--- src/rtl/video_ts_sched.sv ---
// video_ts_sched: task scheduler between tile/sprite fetch and the TS-line
// renderer. Render tasks are buffered in a small FIFO. One renderer start
// strobe is issued per task whenever the renderer is ready. The end of each
// line's task list is tracked, line completion is reported, and the number
// of issued tasks is counted.
module video_ts_sched #(
  parameter int DEPTH_LOG2 = 2
) (
  input  logic       clk,
  input  logic       reset_n,
  input  logic       line_start,
  input  logic       task_valid,
  output logic       task_ready,
  input  logic       task_last,
  input  logic [8:0] task_x_coord,
  input  logic [2:0] task_x_size,
  input  logic       task_flip,
  input  logic [5:0] task_addr,
  input  logic [8:0] task_line,
  input  logic [7:0] task_page,
  input  logic [3:0] task_pal,
  output logic       tsr_reset,
  output logic       tsr_go,
  output logic [8:0] tsr_x_coord,
  output logic [2:0] tsr_x_size,
  output logic       tsr_flip,
  output logic [5:0] tsr_addr,
  output logic [8:0] tsr_line,
  output logic [7:0] tsr_page,
  output logic [3:0] tsr_pal,
  input  logic       mem_rdy,
  output logic       busy,
  output logic       line_done,
  output logic [7:0] task_cnt
);

  localparam int DEPTH = 1 << DEPTH_LOG2;
  localparam int PW    = DEPTH_LOG2 + 1;

  typedef struct packed {
    logic       last;
    logic [8:0] x_coord;
    logic [2:0] x_size;
    logic       flip;
    logic [5:0] addr;
    logic [8:0] line;
    logic [7:0] page;
    logic [3:0] pal;
  } entry_t;

  typedef enum logic [2:0] {
    S_IDLE,
    S_RUN,
    S_CLOSED,
    S_DRAIN,
    S_DONE
  } state_t;

  state_t          state_q, state_d;
  logic [PW-1:0]   wr_ptr_q, wr_ptr_d;
  logic [PW-1:0]   rd_ptr_q, rd_ptr_d;
  logic [7:0]      task_cnt_q, task_cnt_d;
  entry_t          mem_q [DEPTH];

  entry_t          head;
  entry_t          wr_entry;
  logic            full;
  logic            empty;
  logic            push;
  logic            pop_last;

  // FIFO head drives the renderer fields directly; there is no bypass path.
  assign head        = mem_q[rd_ptr_q[DEPTH_LOG2-1:0]];
  assign tsr_x_coord = head.x_coord;
  assign tsr_x_size  = head.x_size;
  assign tsr_flip    = head.flip;
  assign tsr_addr    = head.addr;
  assign tsr_line    = head.line;
  assign tsr_page    = head.page;
  assign tsr_pal     = head.pal;
  assign task_cnt    = task_cnt_q;

  assign wr_entry = '{last:    task_last,
                      x_coord: task_x_coord,
                      x_size:  task_x_size,
                      flip:    task_flip,
                      addr:    task_addr,
                      line:    task_line,
                      page:    task_page,
                      pal:     task_pal};

  // FIFO flags and the two handshakes (producer accept, renderer issue).
  always_comb begin
    empty      = (wr_ptr_q == rd_ptr_q);
    full       = (wr_ptr_q[PW-1] != rd_ptr_q[PW-1]) &&
                 (wr_ptr_q[DEPTH_LOG2-1:0] == rd_ptr_q[DEPTH_LOG2-1:0]);
    task_ready = (state_q == S_RUN) && !full && !line_start;
    push       = task_valid && task_ready;
    tsr_go     = ((state_q == S_RUN) || (state_q == S_CLOSED)) &&
                 !empty && mem_rdy && !line_start;
    pop_last   = tsr_go && head.last;
    tsr_reset  = line_start || (state_q == S_IDLE);
    busy       = (state_q == S_RUN) || (state_q == S_CLOSED) ||
                 (state_q == S_DRAIN);
  end

  // Line sequencing, pointer updates and the saturating issue counter.
  always_comb begin
    // NOTE: every signal written here gets a default first so no path
    // leaves it unassigned, which would otherwise infer a latch.
    state_d    = state_q;
    wr_ptr_d   = wr_ptr_q;
    rd_ptr_d   = rd_ptr_q;
    task_cnt_d = task_cnt_q;
    line_done  = 1'b0;

    if (line_start) begin
      // Flush and re-arm; any job in flight is killed through tsr_reset.
      state_d    = S_RUN;
      wr_ptr_d   = '0;
      rd_ptr_d   = '0;
      task_cnt_d = '0;
    end else begin
      if (push) wr_ptr_d = wr_ptr_q + 1'b1;
      if (tsr_go) begin
        rd_ptr_d = rd_ptr_q + 1'b1;
        if (task_cnt_q != 8'hFF) task_cnt_d = task_cnt_q + 8'd1;
      end

      unique case (state_q)
        S_RUN: begin
          if (pop_last)                state_d = S_DRAIN;
          else if (push && task_last)  state_d = S_CLOSED;
        end
        S_CLOSED: begin
          if (pop_last) state_d = S_DRAIN;
        end
        S_DRAIN: begin
          // The renderer drops mem_rdy after a go; its return marks the end
          // of the last task's DRAM fetch.
          if (mem_rdy) begin
            state_d   = S_DONE;
            line_done = 1'b1;
          end
        end
        S_IDLE, S_DONE: state_d = state_q;
        default:        state_d = S_IDLE;
      endcase
    end
  end

  // State, pointer and counter registers.
  always_ff @(posedge clk or negedge reset_n) begin
    if (!reset_n) begin
      state_q    <= S_IDLE;
      wr_ptr_q   <= '0;
      rd_ptr_q   <= '0;
      task_cnt_q <= '0;
    end else begin
      // NOTE: non-blocking assignments so every register samples the values
      // from before this edge, independent of statement order.
      state_q    <= state_d;
      wr_ptr_q   <= wr_ptr_d;
      rd_ptr_q   <= rd_ptr_d;
      task_cnt_q <= task_cnt_d;
    end
  end

  // Task storage; written on accept.
  always_ff @(posedge clk or negedge reset_n) begin
    if (!reset_n) begin
      // NOTE: the storage is reset deliberately so the head fields read zero
      // after reset; a line flush only moves the pointers.
      for (int i = 0; i < DEPTH; i++) mem_q[i] <= '0;
    end else if (push) begin
      mem_q[wr_ptr_q[DEPTH_LOG2-1:0]] <= wr_entry;
    end
  end

endmodule
--- config.mk ---
export PLATFORM = asap7
export DESIGN_NAME = video_ts_sched
export DESIGN_NICKNAME = d
export VERILOG_FILES = /design/src/rtl/video_ts_sched.sv
export SDC_FILE = /design/constraint.sdc
export NUM_CORES = 1
export LEC_CHECK = 0
export BUFFER_PORTS_ARGS = -buffer_cell BUFx2_ASAP7_75t_R
export CORE_MARGIN = 1
export CORE_UTILIZATION = 37
export CORNER = BC
export CTS_CLUSTER_DIAMETER = 40
export DETAILED_ROUTE_END_ITERATION = 8
export GPL_TIMING_DRIVEN = 0
export PLACE_DENSITY = 0.56
export SETUP_SLACK_MARGIN = 20.0
export SYNTH_ARGS = -nofsm -noshare
export SYNTH_HDL_FRONTEND = slang
export SYNTH_SLANG_ARGS = --single-unit
--- constraint.sdc ---
# times in ps, capacitances in fF
create_clock -name clk -period 185 [get_ports clk]
set_input_delay 37 -clock clk [delete_from_list [all_inputs] [get_ports clk]]
set_output_delay 37 -clock clk [all_outputs]
set_load 0.5 [all_outputs]
Word-level counts from Yosys, hierarchy flattened

Cells that the tools add are included.

Bits of input ports: 46
Output and inout bits: 53
Logic and storage cells: 101
Register bits: 181

$lt $le $gt $ge: 3
Bitwise gates (word level): 2
Reduce and logical (&&, ||, !) cells: 23
Equal/unequal tests: 12
Add/subtract/negate cells: 3
Multiplexer cells: 22

Operators by type and width:

| operator            | count |
|---|---|
| $bwmux 164          | 1 |
| $mux 41             | 3 |
| $bmux 41 s2         | 1 |
| $demux 41 s2        | 1 |
| $mux 3              | 9 |
| $mux 8              | 3 |
| $pmux 3 s4          | 1 |
| $logic_and 1x1->1   | 10 |
| $add 8x1->8 const B | 1 |
| $ne 8x8->1 const B  | 1 |
| $add 3x1->3 const B | 2 |
| $eq 3x2->1 const B  | 2 |
| $ge 3x3->1 const B  | 2 |
| $ne 3x3->1 const B  | 2 |
| $not 2->3           | 2 |
| $reduce_bool 2->1   | 3 |
| $ne 4x3->1 const B  | 1 |
| $reduce_and 4->1    | 1 |
| $eq 3x1->1 const B  | 1 |
| $eq 3x3->1          | 1 |
| $eq 3x3->1 const B  | 1 |
| $logic_not 1->1     | 3 |
| $logic_not 3->1     | 1 |
| $logic_or 1x1->1    | 3 |
| 7 further kinds     | 9 |

Depth between registers and ports, before layout

Gate-level depths: netlist (run 1).

Word-level depth: 11
Gate-level depth with buffers: 8
Depth with buffers taken out: 6

Worst setup path before layout (run 1)

No wires, ideal clock.

Path kind: reg2reg
From: register wr_ptr_q[1]
To: register mem_q[12] (netlist name)
Required time: 170.4 ps
Period minus slack after synthesis: 211.3 ps
Slack: -26.3 ps
Arrival time: 196.7 ps
Cell stages (with the launch flop): 8
Buffers on the path: 2
Library setup time: 14.6 ps
Path through: DFFASRHQNx1 -> XOR2x1 -> OR3x2 -> AND5x2 -> BUFx12f -> BUFx12f -> NOR2x1 -> AO21x2

Longest elaborated chain between the ends: 6
Elaborated cells between the ends (all ways): 13
Those cells by class: order compare: 2; eq/ne: 1; mux: 3; bitwise: 1; reduce/logical: 6

Ends and longest elaborated chain:

| what                                                                       | line    | RTL |
|---|---|---|
| start: declaration                                                         | 60      | `logic [PW-1:0] wr_ptr_q, wr_ptr_d;` |
| start signal: assignment                                                   | 163     | `wr_ptr_q <= wr_ptr_d;` |
| $not 2->3 (implied by the code) or $eq 2x2->1 (tied branches)              | 176, 96 |  |
| $ge 3x3->1 (implied by the code) (tied with other cells)                   | 176     | `mem_q[wr_ptr_q[DEPTH_LOG2-1:0]] <= wr_entry;` |
| $logic_and 1x1->1 (implied by the code) or $logic_not 1->1 (tied branches) | 176, 97 |  |
| $mux 41 (implied by the code) or $logic_and 1x1->1 (tied branches)         | 176, 97 |  |
| $demux 41 s2 or $logic_and 1x1->1 (tied branches)                          | 176, 97 |  |
| $bwmux 164 or $logic_and 1x1->1 (tied branches)                            | 176, 98 |  |
| end signal: indexed assignment                                             | 176     |  |
| end: declaration                                                           | 63      | `entry_t mem_q [DEPTH];` |

Parallel ways exist; a longest one is shown, timed or not.
A chain may end at the register's enable or synchronous reset.

Worst setup path in the final report (run 1)

From: register rd_ptr_q[1]
To: output port tsr_page[7]

Longest elaborated chain between the ends: 4

Ends and longest elaborated chain:

| what                                       | line | RTL |
|---|---|---|
| start: declaration                         | 61   | `logic [PW-1:0] rd_ptr_q, rd_ptr_d;` |
| start signal: assignment                   | 164  | `rd_ptr_q <= rd_ptr_d;` |
| $not 2->3 (implied by the code)            | 73   | `assign head = mem_q[rd_ptr_q[DEPTH_LOG2-1:0]];` |
| $bmux 41 s2                                | 73   |  |
| $mux 41 (implied by the code) (2 in a row) | 73   |  |
| end: declaration                           | 29   | `output logic [7:0] tsr_page,` |

Every way passes these cells. The select of a mux whose other input is x is not followed.

==> run metrics, run 1 <==
clk buf depth=2; number of global-route vias before repair=just over 9000; Post-synth top flop=DFFASRHQNx1; Fillers=2028; Hold Fails Final Rpt=0; Worst setup SP type=flop; Post-Syn Area=141 um^2; Worst-Margin Slew=127 ps; min setup slack post-route=-86.5 ps; Iter 0 DRT Violations=209; DRC Markers=0; Critical Path, Cell by Cell=BUFx6f -> BUFx12f -> BUFx12f -> NAND2x1 -> OA211x2 -> AO21x1 -> BUFx3; M2 GRT Util=about 24%; Avg Cell Area, Syn=0.147 um^2; WP data required=approximately 150 ps; CTS Buf Count=17; Hold Path Class=input pin to flop; #FFs+latches synth=roughly 180; Final Max Slew Viols=0; first-pass GRT wire length=between 5000 and 6000 um; final setup vio count=230; WS Path Type=flop to output port; Synth top area share=48.6%; # IOs=99; Worst Clk Skew=4.24 ps; Register Area=around 69 um^2; Die X=roughly 22 um; H-Tree Level Count=4; LEAKAGE=between 100 and 150 nW; die footprint=463 um^2; Synth cell types=36; Routed Antenna Nets=0; Seq pwr share=40.8%; clock sink count=181; Mapped Cells=957; Tmin final=271 ps; critical path's top delay family=buffers and inverters; global-route track usage on M3=19.5%; count leader, synth=NOR2x1; Rows=72; core area=379 um^2; GR Layer Usage M4=2.85%; setup total negative slack=-15494 ps; RSZ-0062 raised after global routing=yes; Detailed Place HPWL=about 2300 um; CP bufs+invs=4; area growth from synthesis to layout=35.9%; Pwr Total=slightly above 0.006 W; clock root buffer=BUFx4; via count=10429; Yosys top cell by area=DFFASRHQNx1; wire per inst=2.38 um; drt total wl=around 3700 um; First-pass DRT Iterations=4; ANT cells=0; Yosys warning total=1; Switching Fraction=a little under a third; GRT Util Overall=9.80%; P per Cell Area=32000 nW/um^2; grt total ovfl=0; latest clock arrival within the worst-skew pair=65 ps; Max IR drop VDD=0.0104 V; Max Clk Rate=3.68 GHz; largest net degree at the start of global routing=60; # placed instances=roughly 1400; Setup crit end kind=output port; FFs w/ async S/R, synth=100%; Via density=between 6 and 7; Initial Util=37.2%; Port Buffer Count=97; sequential area share after synthesis=48.6%; switching pwr=a little under 0.002 W; Slew headroom=roughly three fifths; Die Height=21.5 um; WP data arrival=234 ps; fin util=50.6%; outcome=complete, but fails checks; clock power share=20.3%; GRT Max-Usage Layer=M2; failing checks=setup timing; multi-input logic area=between 60 and 70 um^2; power share of the combinational group=38.8%; Max Cap Viol=0; top post-synthesis cells by area=DFFASRHQNx1 (49%), NOR2x1 (13%), AO21x2 (9.8%), AO21x1 (7.0%), OA211x2 (3.7%); final weighted congestion in routability-driven placement=0.552; share of layout cells above drive strength 1=~44%; CTS tree=done; Net count, final=approximately 1400; worst stage delay on the critical path=between 40 and 50 ps; post-route insts no fill=roughly 1600; Pint=0.00420 W; top post-synthesis cells by count=NOR2x1 (207), DFFASRHQNx1 (181), AO21x2 (135); Crit Path Max Fanout=7; Hold WS=4.06 ps; Clock Pin Slew Worst Setup and Hold Paths=14 ps; most frequent CP cell=BUFx12f; crit share post-route=147%; slowest CP cell=DFFASRHQNx1
==> path summary, 6_finish.rpt <==
path,cells past startpoint,from,slack (ps),endpoint
max,7,rd_ptr_q[1]$_DFFE_PN0P_,-86,tsr_page[7]
min,3,task_last,4,mem_q[40]$_DFFE_PN0P_
max reg2reg,12,rd_ptr_q[1]$_DFFE_PN0P_,-82,mem_q[92]$_DFFE_PN0P_
min reg2reg,1,task_cnt[7]$_DFFE_PN0P_,47,task_cnt[7]$_DFFE_PN0P_
max in group asynchronous,5,reset_n,62,mem_q[160]$_DFFE_PN0P_
min in group asynchronous,3,reset_n,5,mem_q[47]$_DFFE_PN0P_
==> stage by stage <==
step                cell area, um^2  worst slack [ps]
floorplan                       151             -22.1
global placement                163              -108
detailed placement              164             -41.8
CTS                             184             -84.3
global route                    192             -97.0
finish                          192             -86.5
==> logic make-up (layout without fill, tap and decap cells) <==
group           count (synthesis)  in the layout  share of synthesized area, %
simple gates                  291            291                          18.7
xor+xnor                       12             12                          1.41
buf+inv                       166            445                          9.48
compound gates                306            306                          21.8
flops                         181            181                          48.6
other cells                     1            181                        0.0310
==> tightest hold or removal path, delay by kind of cell <==
family          cells  cell delay (ps)
buf+inv             2               27
compound gates      1               17
==> state kept, by name (all words and copies together), names as in the netlist <==
name,flops
mem_q,164
task_cnt,8
rd_ptr_q,3
state_q,3
wr_ptr_q,3
==> power by group through the flow <==
stage | sequential (W) | clock, W | combinational (W)
global placement | 0.00251 | 0 | 0.00209
floorplan | 0.00246 | 0 | 0.00167
finish | 0.00250 | 0.00125 | 0.00238
CTS | 0.00246 | 0.00126 | 0.00230
global route | 0.00253 | 0.00131 | 0.00250
detailed placement | 0.00249 | 0 | 0.00211
==> timing repair <==
action                                  CTS  global route
setup buffers                            17            11
endpoints found under the setup margin  234           234
endpoints found under the hold margin   205            45
resized for setup                       134            98
cloned                                   24             5
hold buffers                             75            15
pin swaps                                 5             8
==> cells in the final DEF, fill, tap and decap left out, types with 5 or more instances in the layout <==
cell type | synthesis | layout
BUFx6f | 9 | 35
TIEHIx1 | 1 | 181
BUFx12f | 16 | 55
BUFx2 | 27 | 167
NAND2x1 | 47 | 45
BUFx3 | 9 | 44
AND2x2 | 7 | 7
INVx5 | 0 | 5
XNOR2x2 | 6 | 6
BUFx4f | 7 | 10
NOR2x2 | 0 | 70
AND3x1 | 7 | 7
NOR2x1 | 207 | 137
AO21x2 | 135 | 135
BUFx10 | 0 | 16
AO21x1 | 113 | 113
DFFASRHQNx1 | 181 | 181
INVx1 | 98 | 96
OA211x2 | 45 | 45
==> cell type report <==
type,count,area share [%]
plain buffers,68,6.49
clock buffers,20,2.04
clock inverters,12,0.692
inverters,98,2.26
multi-input cells,609,33.2
flip-flops and latches,181,35.8
well taps,144,2.19
tie cells,181,4.13
repair buffers,247,13.2
==> routing by layer <==
layer / up-vias / wire [um]
M1: 3829 / -
M2: 5973 / 1510
M3: 554 / 1810
M4: 73 / 326
M5: 0 / 55
M6: 0 / 0
M7: - / 0
Power figures use the tool's default switching activity.
==> run 2, diff against run 1 <==
Settings changed: CORE_UTILIZATION 37 to 45, PLACE_DENSITY 0.56 to 0.65, RECOVER_POWER set to 25.
==> run metrics, run 2 (synthesis gave the netlist of run 1 again) <==
First-pass DRT Iterations=3; GRT Util Overall=a little over a tenth; Max IR drop VDD=0.0106 V; drt total wl=3510 um; Setup crit end kind=flop; ANT cells=0; LEAKAGE=126 nW; via count=approximately 10000; Setup Slack @ Placement=-39.8 ps; # IOs=99; DRC Markers=0; clock root buffer=BUFx4; Hold Fails Final Rpt=0; WP data arrival=approximately 310 ps; wire per inst=2.25 um; most frequent CP cell=BUFx6f; cell count along the critical path=13; clock sink count=about 180; CTS tree=done; Tmin final=266 ps; P per Cell Area=32200 nW/um^2; area growth from synthesis to layout=36.1%; Iter 0 DRT Violations=a little under 200; share of layout cells above drive strength 1=43.5%; Detailed Place HPWL=2100 um; Worst Clk Skew=slightly above 6 ps; core area=310 um^2; worst r2r path cells=13; largest net degree at the start of global routing=between 70 and 80; Worst-Margin Slew=around 190 ps; worst stage delay on the critical path=42 ps; Die X=around 20 um; H-Tree Level Count=4; WP data required=234 ps; outcome=complete, but fails checks; CTS Buf Count=17; Clock Pin Slew Worst Setup and Hold Paths=16 ps; slowest CP cell=DFFASRHQNx1; Hold WS=2.62 ps; Reg with most FFs=mem_q; Final Max Slew Viols=0; post-route insts no fill=1561; critical path's top delay family=buffers and inverters; Via density=6.72; Die Height=between 15 and 20 um; Initial Util=45.5%; final weighted congestion in routability-driven placement=0.542; Max Clk Rate=roughly 3.8 GHz; WS Path Type=flop to flop; Crit Path Max Fanout=5; Largest register FFs=164; grt total ovfl=0; Max Cap Viol=0; Rows=between 60 and 70; final setup vio count=226; post-route cell area=192 um^2; crit share post-route=144%; Hold Path Class=input pin to flop; RSZ-0062 raised after global routing=yes; Port Buffer Count=97; Net count, final=1466; Critical Path, Cell by Cell=BUFx6f -> BUFx3 -> BUFx6f -> XOR2x1 -> OR3x2 -> BUFx6f -> AND5x2 -> BUFx12f -> BUFx6f -> BUFx12f -> BUFx6f -> BUFx6f -> AO21x2; min setup slack post-route=-80.8 ps; first-pass GRT wire length=approximately 5300 um; latest clock arrival within the worst-skew pair=around 66 ps; Worst setup SP type=flop; number of global-route vias before repair=9551; Placed Area=163 um^2; most frequent cells in the layout=DFFASRHQNx1 (181), TIEHIx1 (181), NOR2x1 (165), BUFx2 (149), AO21x2 (135); clk buf depth=2; setup total negative slack=-14959 ps; Hold Path Stages=3; CP bufs+invs=9; # placed instances=1366; Slew headroom=39.9%; failing checks=setup timing; Routed Antenna Nets=0; die footprint=388 um^2
## run 2: changes by cell type in the layout (fill, tap and decap cells not counted), moves of 4 or more
| cell | delta |
|---|---|
| BUFx3 | +29 |
| NOR2x1 | +28 |
| NOR2x2 | -28 |
| BUFx2 | -18 |
| BUFx6f | +7 |
| INVx2 | +4 |
| INVx5 | -4 |
## run 2: worst paths after layout
kind	startpoint	slack, ps	end
max	rd_ptr_q[1]$_DFFE_PN0P_	-81	mem_q[19]$_DFFE_PN0P_
max reg2reg	rd_ptr_q[1]$_DFFE_PN0P_	-81	mem_q[19]$_DFFE_PN0P_
min	task_addr[3]	3	mem_q[106]$_DFFE_PN0P_
min in group asynchronous	reset_n	29	mem_q[49]$_DFFE_PN0P_
max in group asynchronous	reset_n	43	mem_q[33]$_DFFE_PN0P_
min reg2reg	mem_q[27]$_DFFE_PN0P_	53	mem_q[27]$_DFFE_PN0P_
## run 2: power breakdown
group	switching (W)	internal, W
logic	0.000891	0.00155
registers	0.000419	0.00207
clock network	0.000578	0.000674
total	0.00189	0.00429
## run 2: final cells by class
class,instances,area (um^2)
fillers,1666,118
flip-flops and latches,181,68.6
multi-input cells,609,62.2
repair buffers,264,27.3
plain buffers,68,12.4
tie cells,181,7.92
inverters,98,4.36
clock buffers,21,4.24
well taps,130,3.79
clock inverters,9,1.21
## run 2: worst reg2reg max path: stages (launching register included)
cell         delay (ps)
DFFASRHQNx1          42
BUFx6f               18
BUFx3                14
BUFx6f               12
XOR2x1               18
OR3x2                18
BUFx6f               14
AND5x2               27
BUFx12f              15
BUFx6f               12
BUFx12f              14
BUFx6f               16
BUFx6f               13
AO21x2               18
## run 2: what timing repair did
item / CTS / global route
setup buffers: 37 / 13
endpoints found under the setup margin: 234 / 234
hold buffers: 69 / 13
hold endpoints to repair: 217 / 30
gates resized for setup: 176 / 54
cloned: 25 / 8
pin swaps: 23 / 16
## run 2: metal layers
| layer | GRT usage (%) | up-vias | wire length (um) |
|---|---|---|---|
| M4 | 2.48 | 71 | 343 |
| M2 | 26.1 | 5907 | 1330 |
| M1 | - | 3861 | - |
| M7 | 0 | - | 0 |
| M6 | 0 | 0 | 0 |
| M5 | 2.18 | 0 | 61 |
| M3 | 22.8 | 646 | 1770 |
## run 2: per-stage QoR
| stage | utilization [%] | power (W) |
|---|---|---|
| after floorplan | - | 0.00412 |
| after global placement | 52.4 | 0.00457 |
| after detailed placement | 52.6 | 0.00458 |
| after CTS | 60.3 | 0.00606 |
| after global routing | 62.0 | 0.00637 |
| final | 62.0 | 0.00618 |
